==> src/rtl/acc_result_serializer_pkg.sv <==
// Shared definitions for the accumulator result serializer: mode tags, widths,
// FIFO entry layout and the mode-to-lane helpers.
package acc_result_serializer_pkg;

  localparam int LANE_W  = 16;
  localparam int WORD_W  = 64;
  localparam int MODE_W  = 2;
  localparam int ENTRY_W = WORD_W + MODE_W;
  localparam int LCNT_W  = 3;

  typedef enum logic [MODE_W-1:0] {
    MODE_X4  = 2'b00,
    MODE_X2  = 2'b01,
    MODE_BAD = 2'b10,
    MODE_X1  = 2'b11
  } mode_e;

  typedef struct packed {
    mode_e              mode;
    logic [WORD_W-1:0]  data;
  } fifo_entry_t;

  function automatic logic [LCNT_W-1:0] lane_count(input mode_e mode);
    case (mode)
      MODE_X4: return LCNT_W'(4);
      MODE_X2: return LCNT_W'(2);
      MODE_X1: return LCNT_W'(1);
      default: return LCNT_W'(0);
    endcase
  endfunction

  // Left-justify the valid lanes so the serializer always emits the top lane.
  function automatic logic [WORD_W-1:0] align_word(input mode_e mode,
                                                   input logic [WORD_W-1:0] data);
    case (mode)
      MODE_X2: return {data[2*LANE_W-1:0], {(WORD_W-2*LANE_W){1'b0}}};
      MODE_X1: return {data[LANE_W-1:0],   {(WORD_W-LANE_W){1'b0}}};
      default: return data;
    endcase
  endfunction

endpackage

==> src/rtl/acc_result_fifo.sv <==
// DEPTH-entry FIFO for tagged result words; full/empty come from a pointer
// wrap bit, and push+pop is legal at any occupancy.
module acc_result_fifo
  import acc_result_serializer_pkg::*;
#(
  parameter int DEPTH = 4,
  parameter int WIDTH = ENTRY_W
) (
  input  logic             clk,
  input  logic             rst,
  input  logic             i_push,
  input  logic             i_pop,
  input  logic [WIDTH-1:0] i_wr_data,
  output logic [WIDTH-1:0] o_rd_data,
  output logic             o_full,
  output logic             o_empty
);

  localparam int AW = $clog2(DEPTH);

  logic [AW:0]      r_wr_ptr;
  logic [AW:0]      r_rd_ptr;
  logic [WIDTH-1:0] r_mem [DEPTH];

  logic w_full;
  logic w_empty;
  logic w_do_push;
  logic w_do_pop;

  assign w_empty = (r_wr_ptr == r_rd_ptr);
  assign w_full  = (r_wr_ptr[AW] != r_rd_ptr[AW]) &&
                   (r_wr_ptr[AW-1:0] == r_rd_ptr[AW-1:0]);

  // When empty, a simultaneous push+pop hands the incoming word straight through.
  assign w_do_pop  = i_pop  & (~w_empty | i_push);
  assign w_do_push = i_push & (~w_full  | i_pop);

  // NOTE: sequential state uses non-blocking assignments so every register
  // samples its inputs from before the edge, independent of block order.
  always_ff @(posedge clk or posedge rst) begin
    if (rst) begin
      r_wr_ptr <= '0;
      r_rd_ptr <= '0;
    end else begin
      if (w_do_push) r_wr_ptr <= r_wr_ptr + 1'b1;
      if (w_do_pop)  r_rd_ptr <= r_rd_ptr + 1'b1;
    end
  end

  // NOTE: the storage array is deliberately not reset; the pointers alone
  // decide which entries are meaningful, and an unreset array maps to RAM.
  always_ff @(posedge clk) begin
    if (w_do_push) r_mem[r_wr_ptr[AW-1:0]] <= i_wr_data;
  end

  assign o_rd_data = w_empty ? i_wr_data : r_mem[r_rd_ptr[AW-1:0]];
  assign o_full    = w_full;
  assign o_empty   = w_empty;

endmodule

==> src/rtl/acc_result_serializer.sv <==
// Queues 64-bit accumulator results and emits them as 16-bit lanes through a
// registered valid/ready output stage; mode 10 words are dropped and counted.
module acc_result_serializer
  import acc_result_serializer_pkg::*;
#(
  parameter int DEPTH = 4
) (
  input  logic              clk,
  input  logic              rst,
  input  logic [MODE_W-1:0] en,
  input  logic              in_valid,
  input  logic [WORD_W-1:0] in_data,
  output logic              in_ready,
  output logic              out_valid,
  output logic [LANE_W-1:0] out_data,
  output logic              out_last,
  input  logic              out_ready,
  output logic [7:0]        drop_cnt
);

  typedef enum logic {IDLE, SEND} state_e;

  state_e            r_state;
  state_e            w_state_nxt;

  fifo_entry_t       w_wr_entry;
  fifo_entry_t       w_head;
  logic              w_fifo_full;
  logic              w_fifo_empty;
  logic              w_accept;
  logic              w_push;
  logic              w_drop;
  logic              w_pop;

  logic [WORD_W-1:0] r_shift;
  logic [LCNT_W-1:0] r_lane_cnt;
  logic              r_out_valid;
  logic [LANE_W-1:0] r_out_data;
  logic              r_out_last;
  logic [7:0]        r_drop_cnt;

  logic              w_out_adv;
  logic              w_lane_move;
  logic              w_last_move;

  assign w_accept   = in_valid & in_ready;
  assign w_drop     = w_accept & (en == MODE_BAD);
  assign w_push     = w_accept & (en != MODE_BAD);
  assign w_wr_entry = '{mode: mode_e'(en), data: in_data};

  acc_result_fifo #(
    .DEPTH (DEPTH),
    .WIDTH (ENTRY_W)
  ) u_fifo (
    .clk       (clk),
    .rst       (rst),
    .i_push    (w_push),
    .i_pop     (w_pop),
    .i_wr_data (w_wr_entry),
    .o_rd_data (w_head),
    .o_full    (w_fifo_full),
    .o_empty   (w_fifo_empty)
  );

  // A lane moves from the shift register into the output register whenever
  // that register is empty or its current lane is being taken downstream.
  assign w_out_adv   = ~r_out_valid | out_ready;
  assign w_lane_move = (r_state == SEND) & w_out_adv;
  assign w_last_move = w_lane_move & (r_lane_cnt == LCNT_W'(1));

  always_ff @(posedge clk or posedge rst) begin
    if (rst) r_state <= IDLE;
    else     r_state <= w_state_nxt;
  end

  // NOTE: every output of this block gets a default first, so no path leaves
  // a value unassigned and no latch is inferred.
  always_comb begin
    w_state_nxt = r_state;
    w_pop       = 1'b0;
    case (r_state)
      IDLE: begin
        if (!w_fifo_empty) begin
          w_pop       = 1'b1;
          w_state_nxt = SEND;
        end
      end
      SEND: begin
        if (w_last_move) begin
          if (!w_fifo_empty) w_pop       = 1'b1;
          else               w_state_nxt = IDLE;
        end
      end
    endcase
  end

  always_ff @(posedge clk or posedge rst) begin
    if (rst) begin
      r_shift    <= '0;
      r_lane_cnt <= '0;
    end else if (w_pop) begin
      r_shift    <= align_word(w_head.mode, w_head.data);
      r_lane_cnt <= lane_count(w_head.mode);
    end else if (w_lane_move) begin
      r_shift    <= {r_shift[WORD_W-LANE_W-1:0], {LANE_W{1'b0}}};
      r_lane_cnt <= r_lane_cnt - 1'b1;
    end
  end

  // Output register only changes when free or accepted, so a stalled lane holds.
  always_ff @(posedge clk or posedge rst) begin
    if (rst) begin
      r_out_valid <= 1'b0;
      r_out_data  <= '0;
      r_out_last  <= 1'b0;
    end else if (w_out_adv) begin
      r_out_valid <= w_lane_move;
      r_out_data  <= w_lane_move ? r_shift[WORD_W-1 -: LANE_W] : '0;
      r_out_last  <= w_last_move;
    end
  end

  always_ff @(posedge clk or posedge rst) begin
    if (rst)                               r_drop_cnt <= '0;
    else if (w_drop && r_drop_cnt != 8'hFF) r_drop_cnt <= r_drop_cnt + 1'b1;
  end

  assign in_ready  = ~w_fifo_full;
  assign out_valid = r_out_valid;
  assign out_data  = r_out_data;
  assign out_last  = r_out_last;
  assign drop_cnt  = r_drop_cnt;

endmodule

==> config.mk <==
export PLATFORM = ihp-sg13g2
export DESIGN_NAME = acc_result_serializer
export DESIGN_NICKNAME = d
export VERILOG_FILES = /design/src/rtl/acc_result_serializer_pkg.sv /design/src/rtl/acc_result_fifo.sv /design/src/rtl/acc_result_serializer.sv
export SDC_FILE = /design/constraint.sdc
export NUM_CORES = 1
export LEC_CHECK = 0
export ABC_CLOCK_PERIOD_IN_PS = 3800
export BUFFER_PORTS_ARGS = -buffer_cell sg13g2_buf_2
export CORE_MARGIN = 20
export CORE_UTILIZATION = 25
export DETAILED_ROUTE_END_ITERATION = 12
export PLACE_DENSITY_LB_ADDON = 0.25
export SYNTH_ARGS = -nofsm -noshare
export SYNTH_HDL_FRONTEND = slang
export SYNTH_SLANG_ARGS = --single-unit
==> constraint.sdc <==
create_clock -name clk -period 3.8 [get_ports clk]
set_input_delay 1.14 -clock clk [delete_from_list [all_inputs] [get_ports clk]]
set_output_delay 1.14 -clock clk [all_outputs]
set_load 0.05 [all_outputs]
After elaboration in Yosys (flattened, before gate mapping)
Memory sizes are Yosys's and may differ from the RTL's.
Cells that the tools add are included.

operators by class
  muxes and demuxes = 15
  shift-type cells = 0
  bitwise logic cells = 14
  div/mod/pow operators = 0
  add/sub/neg operators = 4
  reduce and logical (&&, ||, !) cells = 4
  eq/ne operators = 9
  magnitude comparators = 0
  $mul = 0

operator list
  kind                                                 count
  2-to-1 mux 64 bit                                    2
  one-hot mux 64 bit (2 select lines)                  1
  2-to-1 mux 66 bit                                    1
  2-to-1 mux 16 bit                                    1
  one-hot mux 3 bit (3 select lines)                   1
  adder 8 x 1 -> 8 bit, second input constant          1
  != test 8 bit, second input constant                 1
  bitwise AND 1 bit                                    7
  adder 3 x 1 -> 3 bit, second input constant          2
  2-to-1 mux 3 bit                                     2
  2-to-1 mux 1 bit                                     5
  equality test 2 bit, second input constant           2
  NOT 1 bit                                            4
  one-hot mux 1 bit (2 select lines)                   2
  equality test 3 x 1 -> 1 bit, second input constant  1
  equality test 3 bit                                  1
  bitwise OR 1 bit                                     3
  subtractor 3 x 1 -> 3 bit, second input constant     1
  equality test 2 x 1 -> 1 bit, second input constant  1
  equality test 2 bit                                  1
  logical AND 1 bit                                    2
  zero test 2 bit                                      1
  != test 2 bit, second input constant                 1
  nonzero test 2 bit                                   1
  != test 1 bit                                        1

storage, ports and cells
  memory bits (writable) = 264
  output and inout port bits = 27
  memory bits (read-only) = 0
  memories kept = 1
  word-level logic and storage cells = 56
  latch bits = 0
  register bits = 100
  input bits = 70

memory list
  memory        depth  width  read ports  clocked after Yosys merged registers in  wr ports  RTL line               source
  u_fifo.r_mem  4      66     1           0                                        1         acc_result_fifo.sv:23  logic [WIDTH-1:0] r_mem [DEPTH];

Depth between registers and ports, before layout
Gate-level depths: netlist of run 1.

  depth in word-level cells = 10
  mapped depth = 11
  mapped depth without buffers = 6

By module
From an unflattened synthesis of run 1, not the netlist that was laid out.

unflattened totals
  cells, all modules = 1308
  area total of the unflattened synthesis = 32333.8 µm²

by module, submodules not included
  module                 cells each  area an instance (µm²)  sequential area each (µm²)  instances
  acc_result_fifo        754         23180.8                 13227.0                     1
  acc_result_serializer  554         9153.0                  4604.9                      1

Least setup slack after synthesis of run 1
OpenSTA, ideal clock, no wires.

  kind = input -> register
  start point = input port out_ready
  end point = register r_shift[33]
  required time = 3.673 ns
  setup time = 0.127 ns
  arrival time = 2.078 ns
  cell stages on the path = 10
  buffers on the path = 4
  setup slack = 1.596 ns
  cell sequence = nand2b_1 -> buf_8 -> nand3_1 -> a221oi_1 -> buf_2 -> nor2b_2 -> buf_8 -> buf_16 -> nand2_2 -> a22oi_1

on the way
  word-level cells in the longest chain between the ends = 6
  elaborated cells on any way between the ends = 7
  those cells by class = mux: 3; bitwise: 3; reduce/logical: 1

ends and longest elaborated chain
  element                                                         RTL line                      source
  start, declared                                                 acc_result_serializer.sv:17   input logic out_ready,
  bitwise OR 1 bit *                                              acc_result_serializer.sv:67   assign w_out_adv = ~r_out_valid | out_ready;
  bitwise AND 1 bit *                                             acc_result_serializer.sv:68   assign w_lane_move = (r_state == SEND) & w_out_adv;
  bitwise AND 1 bit                                               acc_result_serializer.sv:69   assign w_last_move = w_lane_move & (r_lane_cnt == LCNT_W'(1));
  2-to-1 mux 1 bit                                                acc_result_serializer.sv:89   if (w_last_move) begin
  one-hot mux 1 bit (2 select lines)                              acc_result_serializer.sv:81   case (r_state)
  2-to-1 mux 64 bit / nonzero test 2 bit (equally long branches)  --
  end signal, assigned                                            acc_result_serializer.sv:102  r_shift <= align_word(w_head.mode, w_head.data);
  end signal, assigned                                            acc_result_serializer.sv:105  r_shift <= {r_shift[WORD_W-LANE_W-1:0], {LANE_W{1'b0}}};
  end, declared                                                   acc_result_serializer.sv:35   logic [WORD_W-1:0] r_shift;

Mark *: on every way between the ends. The rest lies on a longest branch, timed or not.
A chain may end at the register's enable or synchronous reset.

Worst setup path in the final report of run 1
  start point = input port en[0]
  end point = memory u_fifo.r_mem[1][31] (netlist name)

on the way
  word-level cells in the longest chain between the ends = 5

ends and longest elaborated chain
  element                                 RTL line                     source
  start, declared                         acc_result_serializer.sv:10  input logic [MODE_W-1:0] en,
  != test 2 bit                           acc_result_serializer.sv:48  assign w_push = w_accept & (en != MODE_BAD);
  bitwise AND 1 bit                       acc_result_serializer.sv:48
  bitwise AND 1 bit                       acc_result_fifo.sv:36        assign w_do_push = i_push & (~w_full | i_pop);
  2-to-1 mux 1 bit                        acc_result_fifo.sv:53        if (w_do_push) r_mem[r_wr_ptr[AW-1:0]] <= i_wr_data;
  2-to-1 mux 1 bit (implied by the code)  acc_result_fifo.sv:53
  end, declared                           acc_result_fifo.sv:23

Every way passes these cells.

==> results of run 1 <==
-- critical path, delay by kind of cell --
family	cells	cell delay [ns]
and+or+nand+nor	3	0.75
muxes	1	0.13
buffers and inverters	5	0.73
-- per-stage QoR --
stage | cell area [um2] | cells
6_report | 35600 | 1684
5_1_grt | 35600 | 1684
4_1_cts | 35600 | 1684
3_5_place_dp | 33100 | 1626
3_3_place_gp | 33000 | 1625
2_1_floorplan | 32600 | 1477
-- cell families after synthesis --
kind of cell,share of synthesized area [%]
other cells,0.0237
compound gates,5.30
simple gates,5.28
xor+xnor,0.852
buf+inv,6.48
mux,23.9
flops,58.1
-- cell usage in the layout, fill, tap and decap left out, types with 12 or more instances in the layout --
master	count
nand3_1	25
and3_1	18
mux4_1	66
buf_16	57
o21ai_1	54
dfrbpq_1	364
nand2_2	13
nand2_1	61
tiehi	264
nor2b_1	18
a22oi_1	32
buf_2	105
buf_1	130
a21o_1	16
a21oi_1	34
mux2_1	266
a221oi_1	17
xnor2_1	12
nor3_1	17
inv_1	71
-- state kept, by name, summed over array words and instances, names as in the netlist --
| name | flops |
|---|---|
| u_fifo.r_mem | 264 |
| r_shift | 64 |
| out_data | 16 |
| drop_cnt | 8 |
| r_lane_cnt | 3 |
| u_fifo.r_rd_ptr | 3 |
| u_fifo.r_wr_ptr | 3 |
| out_last | 1 |
| out_valid | 1 |
| r_state | 1 |
-- per-layer routing --
metal | routed length (um) | share of wire, % | up-vias
Metal1 | - | - | 5394
Metal2 | 32000 | 52 | 4622
Metal3 | 29000 | 47 | 82
Metal4 | 334 | 0.54 | 0
Metal5 | 0 | 0 | -
-- area by class of cell --
cell class	instances	share of cell area, %
flip-flops and latches	364	50.0
multi-input cells	683	30.4
clock buffers	57	7.25
repair buffers	244	5.81
tie cells	264	5.37
inverters	71	1.08
clock inverters	1	0.0305
-- worst paths after layout --
check / from / end / slack, ns / depth (start not counted)
worst max-delay path: en[0] / u_fifo.r_mem[1][31] / 1.20 / 9
worst min-delay path: r_shift[18] / r_shift[18] / 0.28 / 2
worst max register to register: u_fifo.r_rd_ptr[0] / r_shift[52] / 1.35 / 7
worst min register to register: r_shift[18] / r_shift[18] / 0.28 / 2
max in group asynchronous: rst / r_shift[37] / 1.79 / 5
min in group asynchronous: rst / r_shift[58] / 1.36 / 3
-- where the power goes --
part,internal [mW],switching (mW)
clock network,2.18,1.16
registers,7.74,0.652
logic,2.39,2.31
total,12.3,4.12
==> out/metrics.csv, run 1 <==
metric,value,unit
post-DP HPWL,47.7,mm
post-synthesis sequential area ratio,58.1,%
Leak Pwr,5520,nW
first-pass GRT wire length,89.3,mm
worst min path class,reg2reg,
hold_ws,0.285,ns
Syn Area/Cell,25.3,um2
Area growth syn-to-layout,16.2,%
Die Height,390,um
Crit-path slowest cell,nand3b_1,
post-CTS setup buffers,0,
area of the mapped netlist,30700,um2
initial core utilization,25.5,%
Synth top cells by count,"364 x dfrbpq_1, 266 x mux2_1, 71 x inv_1, 66 x mux4_1, 61 x nand2_1",
post-place setup slack,0.860,ns
Clock Latency Late Sink,0.29,ns
f_max,0.385,GHz
port bufs,96,
Sequential cell area,17800,um2
vias per cell,6.00,
max-fanout violation count,0,
antenna cells,0,
Power Density,461,nW/um2
CP startpoint kind,input port,
status,completed,
GR Util Metal2,11.9,%
post_cts resized,0,
crit-path max FO,8,
routed wire length,61.3,mm
row count,91,
setup ws final,1.20,ns
Starting DRT DRC Count,298,
RSZ-0062 raised after global routing,false,
Slew Limit Fails,0,
CTS HTree Levels,3,
Die ar.,152000,um2
# IOs,97,
Final ANT Viol Nets,0,
WL/cell,36.4,um
"Most Used Layer, Global Route",Metal2,
root buffer cell,buf_16,
Placeable Area,120000,um2
Worst slew margin,77.8,%
Total GRT Usage,5.20,%
main flop type after synthesis,dfrbpq_1,
fill cell count,7785,
crit path DAT,2.76,ns
via count,10100,
CTS Buffer Depth,3,
vias in the first global route,11300,
CP endpoint kind,register,
GP Congestion,0.482,
largest net degree at the start of global routing,9,
drt first pass iters,4,
post-synth top area cell,dfrbpq_1,
Clock Skew,0.00841,ns
"Hold Violations, Final",0,
"Power, Total",16.4,mW
Slew @ Worst Pin,0.557,ns
share of cells above drive strength 1,11.3,%
Tapcells,0,
Yosys top cell area share,58.1,%
Num CTS Buffers,55,
clock sink count,364,
DIE WIDTH,390,um
initial antenna violation count,0,
Critical Path RT,3.97,ns
global routing usage on Metal3,9.14,%
top cells by area in the synthesized netlist,"dfrbpq_1 58%, mux2_1 16%, mux4_1 8.2%",
"CTS clk-pin slew, worst paths",0.02,ns
"Remaining Overflow, GRT",0,
fin crit share,68.3,%
top-count cell post-synth,dfrbpq_1,
Netlist cell types,33,
fin crit period,2.60,ns
CTS tree,done,
post-route setup TNS,0,ns
setup violators final,0,
Crit path largest cell delay,0.45,ns
max cap viols,0,
Metal4 Track Usage GR,0.00820,%
CP Class,in2reg,
Final Util,29.6,%
Synth Instances,1214,
Final #Nets,1753,
hold buffer count at cts,0,
worst vdd ir,3150,uV
crit-path cells,buf_2 -> nand2b_1 -> nor2b_2 -> nand3b_1 -> buf_8 -> buf_8 -> buf_1 -> buf_8 -> mux2_1,
Synthesis Warnings,1,
footprint of the multi-input gates,10800,um2
CP dominant cell by count,buf_8,
DRC,0,
Yosys reg bits,364,
Note: power is estimated with default switching activity, not from simulation.
==> inputs of run 2 (changes only) <==
Settings changed: ABC_CLOCK_PERIOD_IN_PS 3800 to 2200.
Clock period 3.8 ns to 2.2 ns, I/O delays scaled along.
==> out/metrics.csv, run 2 (synthesis results as in run 1) <==
metric,value,unit,change
status,completed,,
number of flip-flops in the largest register,264,,unchanged
post-CTS setup buffers,0,,unchanged
port bufs,96,,unchanged
RSZ-0062 raised after global routing,false,,
CP startpoint kind,register,,
"Power, Total",28.3,mW,+72%
DRC,0,,unchanged
Critical Path RT,2.36,ns,-1.61 ns
WL/cell,35.9,um,-1.4%
row count,91,,unchanged
routed wire length,60.8,mm,-0.82%
via count,10100,,+0.23%
CP dominant cell by count,buf_1,,
max-fanout violation count,0,,unchanged
Clock Latency Late Sink,0.29,ns,about the same
CTS tree,done,,
post-DP HPWL,47.8,mm,+0.31%
drt first pass iters,4,,unchanged
Clock Skew,0.0112,ns,+0.00282 ns
post-place setup slack,0.182,ns,-0.678 ns
Slew Limit Fails,0,,unchanged
DIE WIDTH,390,um,unchanged
Metal4 Routed Length,471,um,+41%
Starting DRT DRC Count,343,,+15%
Power Density,793,nW/um2,+72%
crit-path max FO,8,,unchanged
vias per cell,5.97,,-0.36%
worst min path class,reg2reg,,
f_max,0.512,GHz,
Net Sw Frac,24.9,%,-0.16 points
hold buffer count at cts,0,,unchanged
worst vdd ir,9440,uV,+200%
Crit path largest cell delay,0.33,ns,-0.12 ns
"CTS clk-pin slew, worst paths",0.02,ns,about the same
Metal3 wire len,28.8,mm,-0.63%
Area growth syn-to-layout,16.5,%,
"CP delay by family, top",buffers and inverters,,
Placeable Area,120000,um2,unchanged
hold_ws,0.281,ns,-0.00322 ns
fin crit share,88.8,%,
# IOs,97,,unchanged
CP Class,reg2reg,,
CTS HTree Levels,3,,unchanged
Tapcells,0,,unchanged
Switch Pwr,7.06,mW,+71%
setup violators final,0,,unchanged
crit-path cells,buf_1 -> mux4_1 -> buf_1 -> buf_1 -> and2_1 -> buf_1 -> a22oi_1 -> inv_1,,
Num CTS Buffers,55,,unchanged
Worst slew margin,80.3,%,+2.5 points
share of cells above drive strength 1,12.2,%,+0.94 points
setup ws final,0.246,ns,-0.958 ns
initial antenna violation count,0,,unchanged
largest net degree at the start of global routing,9,,unchanged
Final #Nets,1763,,+0.57%
fin crit period,1.95,ns,
first-pass GRT wire length,89.0,mm,-0.38%
Int Power,21.3,mW,+73%
fill cell count,7777,,-0.10%
most frequent cells in the layout,"364 x dfrbpq_1, 266 x mux2_1, 264 x tiehi",,
Total GRT Usage,5.16,%,-0.034 points
Routed Metal2 length,31.5,mm,-1.4%
root buffer cell,buf_16,,
Slew @ Worst Pin,0.494,ns,-0.0632 ns
Die ar.,152000,um2,unchanged
"Remaining Overflow, GRT",0,,unchanged
antenna cells,0,,unchanged
R2R setup slack,0.25,ns,-1.10 ns
CP bufs+invs,5,,unchanged
Comb pwr share,28.7,%,about the same
CTS Buffer Depth,3,,unchanged
clock sink count,364,,unchanged
crit path DAT,2.12,ns,-0.64 ns
GP Congestion,0.476,,-1.2%
"commonest non-fill, non-tap cell in the layout",dfrbpq_1,,
post-route setup TNS,0,ns,unchanged
Clock power frac,20.4,%,about the same
Sequential Power Share,51.0,%,about the same
CP endpoint kind,register,,
Leak Pwr,5520,nW,about the same
Crit-path slowest cell,mux4_1,,
post_cts resized,0,,unchanged
Die Height,390,um,unchanged
"Hold Violations, Final",0,,unchanged
initial core utilization,25.5,%,unchanged
vias in the first global route,11300,,+0.61%
Final ANT Viol Nets,0,,unchanged
max cap viols,0,,unchanged
[run 2: cell types whose count changed in the layout (fill, tap and decap cells not counted), sizes merged]
cell | previous run | this run
buf | 301 | 311
[run 2: worst paths after layout]
kind / endpoint / cells after the start / start
max in group asynchronous: r_shift[25] / 4 / rst
worst min register to register: out_data[0] / 2 / r_shift[48]
worst min-delay path: out_data[0] / 2 / r_shift[48]
min in group asynchronous: r_lane_cnt[2] / 2 / rst
worst max-delay path: r_shift[2] / 8 / u_fifo.r_rd_ptr[0]
worst max register to register: r_shift[2] / 8 / u_fifo.r_rd_ptr[0]
[run 2: worst min-delay path, delay by kind of cell (launching register included)]
kind               cells  cell delay, ns
and+or+nand+nor        1            0.04
AOI/OAI and AO/OA      1            0.04
DFF                    1            0.17
[run 2: routing by layer]
layer | global-route usage (%) | part of all wire [%]
Metal2 | 11.9 | 52
Metal3 | 8.97 | 47
Metal4 | 0.0191 | 0.77
Metal5 | 0 | 0
[run 2: per-stage QoR]
stage          util [%]  cells  instance area [um2]
6_report           29.7   1694                35700
3_5_place_dp       27.5   1636                33100
5_1_grt            29.7   1694                35700
3_3_place_gp       27.5   1636                33100
2_1_floorplan         -   1477                32600
4_1_cts            29.7   1694                35700
[run 2: power groups by stage]
stage | clock, mW | combinational [mW] | sequential [mW]
floorplan | 0 | 6.08 | 14.4
global placement | 0 | 8.26 | 14.5
detailed placement | 0 | 8.29 | 14.6
CTS | 5.85 | 8.33 | 14.5
global route | 6.10 | 8.93 | 14.7
finish | 5.78 | 8.12 | 14.4
[run 2: area by class of cell]
type                            instances  area [um2]  share of cell area (%)
Inverter                               71         388                    1.09
Tie cell                              264        1920                    5.36
Clock inverter                          1        10.9                  0.0305
Multi-Input combinational cell        683       10800                    30.4
Clock buffer                           57        2590                    7.24
Sequential cell                       364       17800                    49.9
Timing Repair Buffer                  254        2150                    6.01
==> inputs of run 3 (changes only) <==
Settings changed: ABC_CLOCK_PERIOD_IN_PS 2200 to 1600.
Clock period 2.2 ns to 1.6 ns, I/O delays scaled along.
==> out/metrics.csv, run 3 (synthesis results as in run 1) <==
metric,value,unit,change
status,completed,,
fin crit period,1.51,ns,-0.447 ns
Final ANT Viol Nets,0,,unchanged
vias in the first global route,11500,,+1.7%
Crit path largest cell delay,0.21,ns,-0.12 ns
CTS Buffer Depth,3,,unchanged
number of flip-flops in the largest register,264,,unchanged
# IOs,97,,unchanged
Die ar.,152000,um2,unchanged
Critical Path RT,1.75,ns,-0.61 ns
Total GRT Usage,5.33,%,+0.17 points
Tapcells,0,,unchanged
largest net degree at the start of global routing,9,,unchanged
DIE WIDTH,390,um,unchanged
Placeable Area,120000,um2,unchanged
Clock Skew,0.00630,ns,-0.00493 ns
setup ws final,0.0931,ns,-0.153 ns
Area growth syn-to-layout,21.1,%,
post-place setup slack,-0.0198,ns,-0.202 ns
Slew @ Worst Pin,0.313,ns,-0.181 ns
Leak Pwr,5470,nW,-0.97%
crit-path max FO,8,,unchanged
share of cells above drive strength 1,16.3,%,+4.1 points
drt first pass iters,4,,unchanged
Clock Latency Late Sink,0.28,ns,about the same
Final #Nets,1826,,+3.6%
post-route setup TNS,0,ns,unchanged
"Hold Violations, Final",0,,unchanged
row count,91,,unchanged
CTS HTree Levels,3,,unchanged
Power Density,1090,nW/um2,+37%
max-fanout violation count,0,,unchanged
Slew Limit Fails,0,,unchanged
CP endpoint kind,register,,
antenna cells,0,,unchanged
initial antenna violation count,0,,unchanged
crit-path cells,buf_8 -> buf_8 -> xor2_1 -> nor2_1 -> a221oi_1 -> buf_1 -> buf_1 -> a221oi_1,,
f_max,0.664,GHz,+30%
"commonest non-fill, non-tap cell in the layout",dfrbpq_1,,
fin crit share,94.2,%,+5.4 points
Metal3 wire len,29.6,mm,+2.7%
CP startpoint kind,register,,
worst min path class,reg2reg,,
Routed Metal2 length,32.7,mm,+3.5%
first-pass GRT wire length,91.7,mm,+3.0%
Worst slew margin,87.5,%,+7.2 points
DRC,0,,unchanged
worst vdd ir,15000,uV,+59%
top layer in use,Metal4,,
RSZ-0062 raised after global routing,true,,
most frequent cells in the layout,"364 x dfrbpq_1, 266 x mux2_1, 264 x tiehi",,
Crit-path slowest cell,a221oi_1,,
setup violators final,0,,unchanged
Num CTS Buffers,55,,unchanged
"CTS clk-pin slew, worst paths",0.03,ns,about the same
GP Congestion,0.476,,about the same
port bufs,96,,unchanged
Metal4 Routed Length,329,um,-30%
root buffer cell,buf_16,,
initial core utilization,25.5,%,unchanged
CP Class,reg2reg,,
crit path DAT,1.66,ns,-0.46 ns
WL/cell,35.6,um,-0.82%
post-DP HPWL,49.2,mm,+2.8%
vias per cell,5.82,,-2.6%
via count,10200,,+1.0%
clock sink count,364,,unchanged
CTS tree,done,,
Die Height,390,um,unchanged
max cap viols,0,,unchanged
"Remaining Overflow, GRT",0,,unchanged
hold buffer count at cts,0,,unchanged
Starting DRT DRC Count,333,,-2.9%
routed wire length,62.6,mm,+2.9%
run 3: layout make-up:
class,count,area [um2]
clock buffers,57,2590
fillers,7684,83200
flip-flops and latches,364,17800
tie cells,264,1920
repair buffers,317,3560
inverters,71,388
clock inverters,1,10.9
multi-input cells,683,10900
run 3: timing repair:
action | CTS | global route
setup endpoints to repair | 0 | 20
setup buffers | 0 | 1
gates resized for setup | 0 | 5
run 3: critical path, delay by kind of cell, from the launching register on:
kind | cells | cell delay (ns)
compound gates | 2 | 0.31
xor+xnor | 1 | 0.16
buf+inv | 4 | 0.61
flops | 1 | 0.20
simple gates | 1 | 0.09
run 3: worst paths after layout:
check | start | to | slack, ns | depth (start not counted)
max | u_fifo.r_rd_ptr[0] | r_shift[52] | 0.09 | 8
min | r_shift[19] | r_shift[19] | 0.28 | 2
max reg2reg | u_fifo.r_rd_ptr[0] | r_shift[52] | 0.09 | 8
max in group asynchronous | rst | r_shift[52] | 0.61 | 4
min reg2reg | r_shift[19] | r_shift[19] | 0.28 | 2
min in group asynchronous | rst | r_lane_cnt[2] | 0.64 | 3
run 3: stage by stage:
step / power [mW] / util, % / area (um2) / std cells / hold WS [ns]
2_1_floorplan: 28.2 / - / 32600 / 1477 / 0.263
3_3_place_gp: 32.8 / 28.7 / 34500 / 1698 / 0.275
3_5_place_dp: 32.9 / 28.7 / 34500 / 1698 / 0.277
4_1_cts: 40.9 / 30.8 / 37100 / 1756 / 0.285
5_1_grt: 42.5 / 30.9 / 37100 / 1757 / 0.295
6_report: 40.5 / 30.9 / 37100 / 1757 / 0.283
run 3: layer usage:
metal   track usage, %  vias to the layer above
Metal1               -                     5543
Metal2            12.3                     4627
Metal3            9.26                       52
Metal4               0                        0
Metal5               0                        -
run 3: where the power goes:
group          switching, mW  internal [mW]
Sequential              1.47           18.4
Combinational           5.92           6.74
Clock                   2.75           5.18
Total                   10.1           30.3
